### src/rtl/bin2bcd_seq_pkg.sv
// bin2bcd_seq_pkg: shared widths, FSM encoding and digit constants for the sequential BCD converter
package bin2bcd_seq_pkg;
  localparam int DEF_BIN_W = 20;
  localparam int DEF_DIGITS = 6;
  localparam int BCD_W = 4 * DEF_DIGITS;
  localparam logic [3:0] DIG_GE = 4'd5;
  localparam logic [3:0] DIG_ADD = 4'd3;
  typedef enum logic {IDLE, SHIFT} state_t;
endpackage

### src/rtl/bin2bcd_seq_digit_adj.sv
// bcd_digit_adj: double-dabble digit correction, adds 3 to any digit of 5 or more
module bcd_digit_adj
  import bin2bcd_seq_pkg::*;
(
  input  logic [3:0] d,
  output logic [3:0] q
);
  assign q = (d >= DIG_GE) ? d + DIG_ADD : d;
endmodule

### src/rtl/bin2bcd_seq.sv
// bin2bcd_seq: serial shift-and-add-3 binary to packed BCD converter, one bit per cycle
module bin2bcd_seq
  import bin2bcd_seq_pkg::*;
#(
  parameter int BIN_W = DEF_BIN_W,
  parameter int DIGITS = DEF_DIGITS
) (
  input  logic                  sys_clk,
  input  logic                  rst,
  input  logic                  start,
  input  logic [BIN_W-1:0]      bin_in,
  output logic                  busy,
  output logic                  done,
  output logic [4*DIGITS-1:0]   bcd_out,
  output logic                  ovf
);
  localparam int SCR_W = 4 * DIGITS;
  localparam int CNT_W = $clog2(BIN_W);
  state_t st;
  logic [BIN_W-1:0] sh;
  logic [SCR_W-1:0] scr, adj, scr_n;
  logic [CNT_W-1:0] cnt;
  logic sticky, carry;
  for (genvar g = 0; g < DIGITS; g++) begin : g_adj
    bcd_digit_adj u_adj (.d(scr[4*g +: 4]), .q(adj[4*g +: 4]));
  end
  // the bit pushed out of the top digit is a dropped decimal carry, i.e. overflow
  assign scr_n = {adj[SCR_W-2:0], sh[BIN_W-1]};
  assign carry = adj[SCR_W-1];
  always_ff @(posedge sys_clk) begin
    if (rst) begin
      st <= IDLE;
      sh <= '0;
      scr <= '0;
      cnt <= '0;
      sticky <= 1'b0;
      busy <= 1'b0;
      done <= 1'b0;
      bcd_out <= '0;
      ovf <= 1'b0;
    end else begin
      done <= 1'b0;
      case (st)
        IDLE: if (start) begin
          sh <= bin_in;
          scr <= '0;
          sticky <= 1'b0;
          cnt <= '0;
          busy <= 1'b1;
          st <= SHIFT;
        end
        SHIFT: begin
          sh <= {sh[BIN_W-2:0], 1'b0};
          scr <= scr_n;
          sticky <= sticky | carry;
          cnt <= cnt + 1'b1;
          if (cnt == CNT_W'(BIN_W - 1)) begin
            bcd_out <= scr_n;
            ovf <= sticky | carry;
            done <= 1'b1;
            busy <= 1'b0;
            cnt <= '0;
            st <= IDLE;
          end
        end
        default: st <= IDLE;
      endcase
    end
  end
endmodule

### config.mk
export PLATFORM = asap7
export DESIGN_NAME = bin2bcd_seq
export DESIGN_NICKNAME = d
export VERILOG_FILES = /design/src/rtl/bin2bcd_seq_pkg.sv /design/src/rtl/bin2bcd_seq_digit_adj.sv /design/src/rtl/bin2bcd_seq.sv
export SDC_FILE = /design/constraint.sdc
export NUM_CORES = 1
export LEC_CHECK = 0
export BUFFER_PORTS_ARGS = -buffer_cell BUFx2_ASAP7_75t_R
export CORE_MARGIN = 0.5
export CORE_UTILIZATION = 45
export CORNER = BC
export CTS_CLUSTER_DIAMETER = 5
export CTS_CLUSTER_SIZE = 25
export DETAILED_ROUTE_END_ITERATION = 10
export PLACE_DENSITY_LB_ADDON = 0.2
export SETUP_SLACK_MARGIN = 5.0
export SKIP_CTS_REPAIR_TIMING = 1
export SLEW_MARGIN = 5
export SYNTH_ARGS = -nofsm -noshare
export SYNTH_HDL_FRONTEND = slang
export SYNTH_SLANG_ARGS = --single-unit
### constraint.sdc
# times in ps, capacitances in fF
create_clock -name sys_clk -period 375 [get_ports sys_clk]
set_input_delay 112.5 -clock sys_clk [delete_from_list [all_inputs] [get_ports sys_clk]]
set_output_delay 112.5 -clock sys_clk [all_outputs]
set_load 1 [all_outputs]
# == Yosys cells after proc, flatten, opt, wreduce, memory -nomap -nowiden ==
# Cells that the tools add are included.
# word_totals
elab_cells,52
input_bits,23
reg_bits,78
output_inout_bits,27
# classes
eq_ne,3
magnitude_cmp,6
n_bitwise,2
mux,22
n_reduce_logical,3
add_sub_neg,7
# ops
operator,count
24-bit one-hot mux with 2 select lines,1
20-bit one-hot mux with 2 select lines,1
"4-bit by 2-bit adder with 4-bit output, second input constant",6
"4-bit by 3-bit greater-or-equal comparator with 1-bit output, second input constant",6
24-bit 2-to-1 mux,1
4-bit 2-to-1 mux,6
20-bit 2-to-1 mux,1
5-bit 2-to-1 mux,2
5-bit one-hot mux with 2 select lines,1
1-bit 2-to-1 mux,6
1-bit one-hot mux with 2 select lines,3
"5-bit by 1-bit adder with 5-bit output, second input constant",1
"5-bit equality test, second input constant",1
2-bit AND reduction,2
"2-bit by 1-bit != test with 1-bit output, second input constant",1
"2-bit != test, second input constant",1
2-bit OR reduction,1
1-bit NOT,1
1-bit bitwise OR,1

# == Logic depth before layout (Yosys ltp) ==
# depth
depth_word,4
depth_mapped,7
depth_no_buf,4

# == Hierarchy ==
# Synthesis repeated with hierarchy kept, for this count alone.
# unflattened
cells_unflattened,462
hier_area_um2,58.743
# modules_own_cells
module,seq_area_each_um2,cells_each,instances,area_each_um2
bin2bcd_seq,22.745,384,1,51.045
bcd_digit_adj,0.000,13,6,1.283

# == Worst setup path after synthesis ==
# No wires, ideal clock.
# synth_timing
path_type,input to register
startpoint,in start
endpoint,reg sh[10]
path_stages,5
t_arrival_ps,204.2
setup_slack_ps,157.2
setup_time_ps,13.6
path_buffers,2
required_ps,361.4
path_cell_list,BUFx2 > BUFx2 > NAND2x1 > OA211x2 > AOI211x1
# synth_via
elab_chain_cells,1
# synth_rtl
element,line_no,source
from (decl),bin2bcd_seq.sv:10,"input logic start,"
2-bit != test (no source line),-,
to (signal assigned),bin2bcd_seq.sv:45,sh <= bin_in;
to (signal assigned),bin2bcd_seq.sv:53,"sh <= {sh[BIN_W-2:0], 1'b0};"
to (decl),bin2bcd_seq.sv:20,logic [BIN_W-1:0] sh;
# No other way between the ends.
# A chain may end at the register's enable or synchronous reset.

# == Worst setup path after layout ==
# layout_timing
startpoint,reg st
endpoint,reg bcd_out[16]
# layout_via
elab_chain_cells,1
# layout_rtl
element,line_no,source
from (decl),bin2bcd_seq.sv:19,state_t st;
from (signal assigned),bin2bcd_seq.sv:32,st <= IDLE;
from (signal assigned),bin2bcd_seq.sv:50,st <= SHIFT;
from (signal assigned),bin2bcd_seq.sv:63,st <= IDLE;
2-bit AND reduction (no source line),-,
to (signal assigned),bin2bcd_seq.sv:58,bcd_out <= scr_n;
to (decl),bin2bcd_seq.sv:14,"output logic [4*DIGITS-1:0] bcd_out,"
# No other way between the ends.

==> impl_summary.log <==
[metrics] outcome: complete, no violations
[metrics] area used by multi-input combinational logic: 29.22 um^2
[metrics] most frequent cells after synthesis: 78 x DFFHQNx1_ASAP7_75t_R, 50 x INVx1_ASAP7_75t_R, 45 x NAND2x1_ASAP7_75t_R, 34 x AOI211x1_ASAP7_75t_R, 33 x AO21x1_ASAP7_75t_R
[metrics] first-pass GRT wire length: ~1.7 mm
[metrics] critical path's slowest cell: AND4x1_ASAP7_75t_R
[metrics] Post-DP HPWL: about 650 um
[metrics] clock sink count: 78
[metrics] maximum number of pins on one net before global-route repair: 36
[metrics] # port buffers: slightly below 50
[metrics] top-count cell post-synth: DFFHQNx1_ASAP7_75t_R
[metrics] Die W: between 10 and 15 um
[metrics] Max VDD drop: 5194 uV
[metrics] fraction of synthesized cell area taken by the top area cell type: 0.3991
[metrics] post-route clock period utilization: 0.6476
[metrics] max-cap viol count: 0
[metrics] detail-routed net length per standard cell: about 1.8 um
[metrics] area inside the core boundary: 123.7 um^2
[metrics] TritonRoute pass-1 iters: 3
[metrics] WP data required: 413 ps
[metrics] wire length on M4: ~66 um
[metrics] Die Height: roughly 12 um
[metrics] cell taking the most area after synthesis: DFFHQNx1_ASAP7_75t_R
[metrics] number of buffers added by the clock tree synthesis step: 9
[metrics] cell row count: between 40 and 50
[metrics] worst r2r path cells: 5
[metrics] syn_nets: 451
[metrics] setup clock skew after layout: around 2.8 ps
[metrics] proportion of synthesized chip area in sequential cells: 0.3991
[metrics] Antenna Nets Post-Route: 0
[metrics] Design Area, Final: ~62 um^2
[metrics] leakage power of the design: 36.05 nW
[metrics] number of global-route vias before repair: about 3700
[metrics] fin. max-slew vios: 0
[metrics] Clock Root Buffer: BUFx4_ASAP7_75t_R
[metrics] length of routed M3 wiring: 468 um
[metrics] Critical Path Max Stage Delay: around 82 ps
[metrics] area after detailed placement: about 61 um^2
[metrics] area overhead of the layout relative to synthesis: 9.619%
[metrics] H-Tree Level Count: 3
[metrics] cell area after synthesis: between 50 and 60 um^2
[metrics] power per cell area: 9338 nW/um^2
[metrics] aggregate global-route resource usage: 0.08499
[metrics] min Tclk post-route: between 200 and 250 ps
[metrics] main flop type after synthesis: DFFHQNx1_ASAP7_75t_R
[metrics] critical path depth: 5
[metrics] die area: 150.1 um^2
[metrics] Clock transition at path regs: between 15 and 20 ps
[metrics] cell breakdown of the critical path: BUFx3 > NOR3x2 > AND4x1 > AND2x4 > AO22x1
[metrics] Final WS setup: roughly 130 ps
[metrics] Total Nets Final: ~490
[metrics] Vias per Instance: around 7.0
[metrics] number of filler instances in the final layout: about 660
[metrics] crit path buf inv count: 1
[metrics] final setup TNS: 0 ps
[metrics] pre-CTS worst setup slack: between 100 and 150 ps
[metrics] category of cells accounting for the largest share of critical-path delay: simple AND/OR/NAND/NOR gates
[metrics] share of cells above drive strength 1: 0.2842
[metrics] WHS Path Cells: 1
[metrics] Max Freq: 4117 MHz
[metrics] source-to-sink clock delay at the later pin of the worst-skew pair: between 40 and 50 ps
[metrics] number of hold-slack violations in the final timing report: 0
[metrics] Clock Path Buffers: 2
[metrics] number of remaining DRC errors: 0
[metrics] normalized max-slew margin: 0.5000
[metrics] diode insertion count for antenna repair: 0
[metrics] proportion of register bits with asynchronous set or reset after synthesis: 0
[metrics] mean post-synth cell area: ~0.13 um^2
[metrics] gate count after technology mapping: between 400 and 500
[metrics] total via count after detailed routing: between 3000 and 4000
[metrics] Worst setup EP type: flop
[metrics] detailed-routing wirelength on M2: 434 um
[metrics] GRT overflow: 0
[metrics] startpoint-to-endpoint class of the critical path: reg2reg
[metrics] Synth Register Bits: between 70 and 80
[metrics] Layout Utilization: 0.5049
[metrics] register area: around 23 um^2
[metrics] Starting DRT DRC Count: between 60 and 70
[metrics] final-report setup violation count: 0
[metrics] highest net fanout along the worst path: 27
[metrics] element type at the critical path start: flop
[metrics] number of primary I/O pins: 50
[metrics] class of the tightest hold or removal check: reg2reg
[metrics] gp weighted congestion: between 0.5 and 0.6
[metrics] arrival time of the worst setup path: 281 ps
[metrics] Cell variety after synth: 29
[metrics] initial cell density of the core: 0.4606
[metrics] main area contributors after synthesis: DFFHQNx1_ASAP7_75t_R 40%, AOI211x1_ASAP7_75t_R 10%, NAND2x1_ASAP7_75t_R 6.9%
[metrics] Yosys warning total: 1
[metrics] RSZ-0062 raised after global routing: false
[metrics] clock tree from TritonCTS: done
[metrics] drt total wl: about 1000 um
[metrics] Tightest Pin Transition: 160.0 ps
cells in the final DEF (no fill, tap or decap):
cell type | Yosys | routed
BUFx2_ASAP7_75t_R | 25 | 52
XNOR2x2_ASAP7_75t_R | 6 | 6
INVx1_ASAP7_75t_R | 50 | 50
AND4x1_ASAP7_75t_R | 1 | 1
AND2x2_ASAP7_75t_R | 8 | 8
AO21x1_ASAP7_75t_R | 33 | 33
AO22x1_ASAP7_75t_R | 4 | 4
AO22x2_ASAP7_75t_R | 1 | 1
BUFx6f_ASAP7_75t_R | 3 | 1
NOR2x1_ASAP7_75t_R | 14 | 14
AND3x1_ASAP7_75t_R | 17 | 17
OA211x2_ASAP7_75t_R | 29 | 29
OR3x2_ASAP7_75t_R | 1 | 1
OA21x2_ASAP7_75t_R | 11 | 11
OR2x2_ASAP7_75t_R | 3 | 3
NAND2x1_ASAP7_75t_R | 45 | 45
AND2x4_ASAP7_75t_R | 1 | 1
DFFHQNx1_ASAP7_75t_R | 78 | 78
OR4x1_ASAP7_75t_R | 1 | 1
BUFx3_ASAP7_75t_R | 1 | 7
BUFx4f_ASAP7_75t_R | 2 | 2
BUFx4_ASAP7_75t_R | 0 | 9
OR3x1_ASAP7_75t_R | 31 | 31
NOR3x2_ASAP7_75t_R | 1 | 1
BUFx12_ASAP7_75t_R | 0 | 1
AOI211x1_ASAP7_75t_R | 34 | 34
AO32x1_ASAP7_75t_R | 5 | 5
AO221x1_ASAP7_75t_R | 1 | 1
OAI21x1_ASAP7_75t_R | 1 | 1
AOI21x1_ASAP7_75t_R | 20 | 20
cell families (layout without fill, tap and decap cells):
kind of cell / after synthesis / count (layout) / synth area share
compound gates: 139 / 139 / 0.3016
simple gates: 123 / 123 / 0.1942
buf+inv: 82 / 122 / 0.08826
flops: 78 / 78 / 0.3991
xor+xnor: 6 / 6 / 0.01688
worst paths after layout:
check / start / endpoint / slack (ps)
hold / removal: sh[1] / sh[2] / 40
setup reg to reg: st / bcd_out[16] / 132
hold reg to reg: sh[1] / sh[2] / 40
setup / recovery: st / bcd_out[16] / 132
metrics by stage:
stage | hold WS (ps) | power (W) | cells
3_3_place_gp | 39.81 | 0.0003940 | 535
6_report | 39.59 | 0.0005834 | 550
3_5_place_dp | 40.05 | 0.0003943 | 535
4_1_cts | 39.80 | 0.0005885 | 550
5_1_grt | 40.65 | 0.0005987 | 550
2_1_floorplan | 39.02 | 0.0003857 | 428
state kept, by name, summed over array words and instances (netlist names):
name	flops
bcd_out	24
st	1
busy	1
sticky	1
sh	20
done	1
ovf	1
scr	24
cnt	5
cell type report:
| type | instances | share of cell area |
|---|---|---|
| Sequential cell | 78 | 0.3641 |
| Tap cell | 82 | 0.03827 |
| Inverter | 50 | 0.03501 |
| Timing Repair Buffer | 57 | 0.06931 |
| Multi-Input combinational cell | 268 | 0.4677 |
| Clock buffer | 15 | 0.02567 |
metal layers:
layer  global-route usage  up-vias  part of all wire
M3                 0.1587      151              0.47
M2                 0.2040     2117              0.43
M7                      0        -                 0
M1                      -     1548                 -
M4                0.02194       40             0.066
M6                      0        0                 0
M5                0.03321        0             0.029
worst reg2reg max path: cells and delay by family, from the launching register on:
kind            cells  stage delay, ps
buf+inv             1              33
flops               1              40
simple gates        3             143
compound gates      1              19
where the power goes:
part,leakage (nW),internal (W),switching [W]
Sequential,12.8,0.000322,0.00000619
Clock,1.22,0.0000981,0.000102
Combinational,22.1,0.0000227,0.0000322
Total,36.1,0.000443,0.000141
Power figures use the tool's default switching activity.
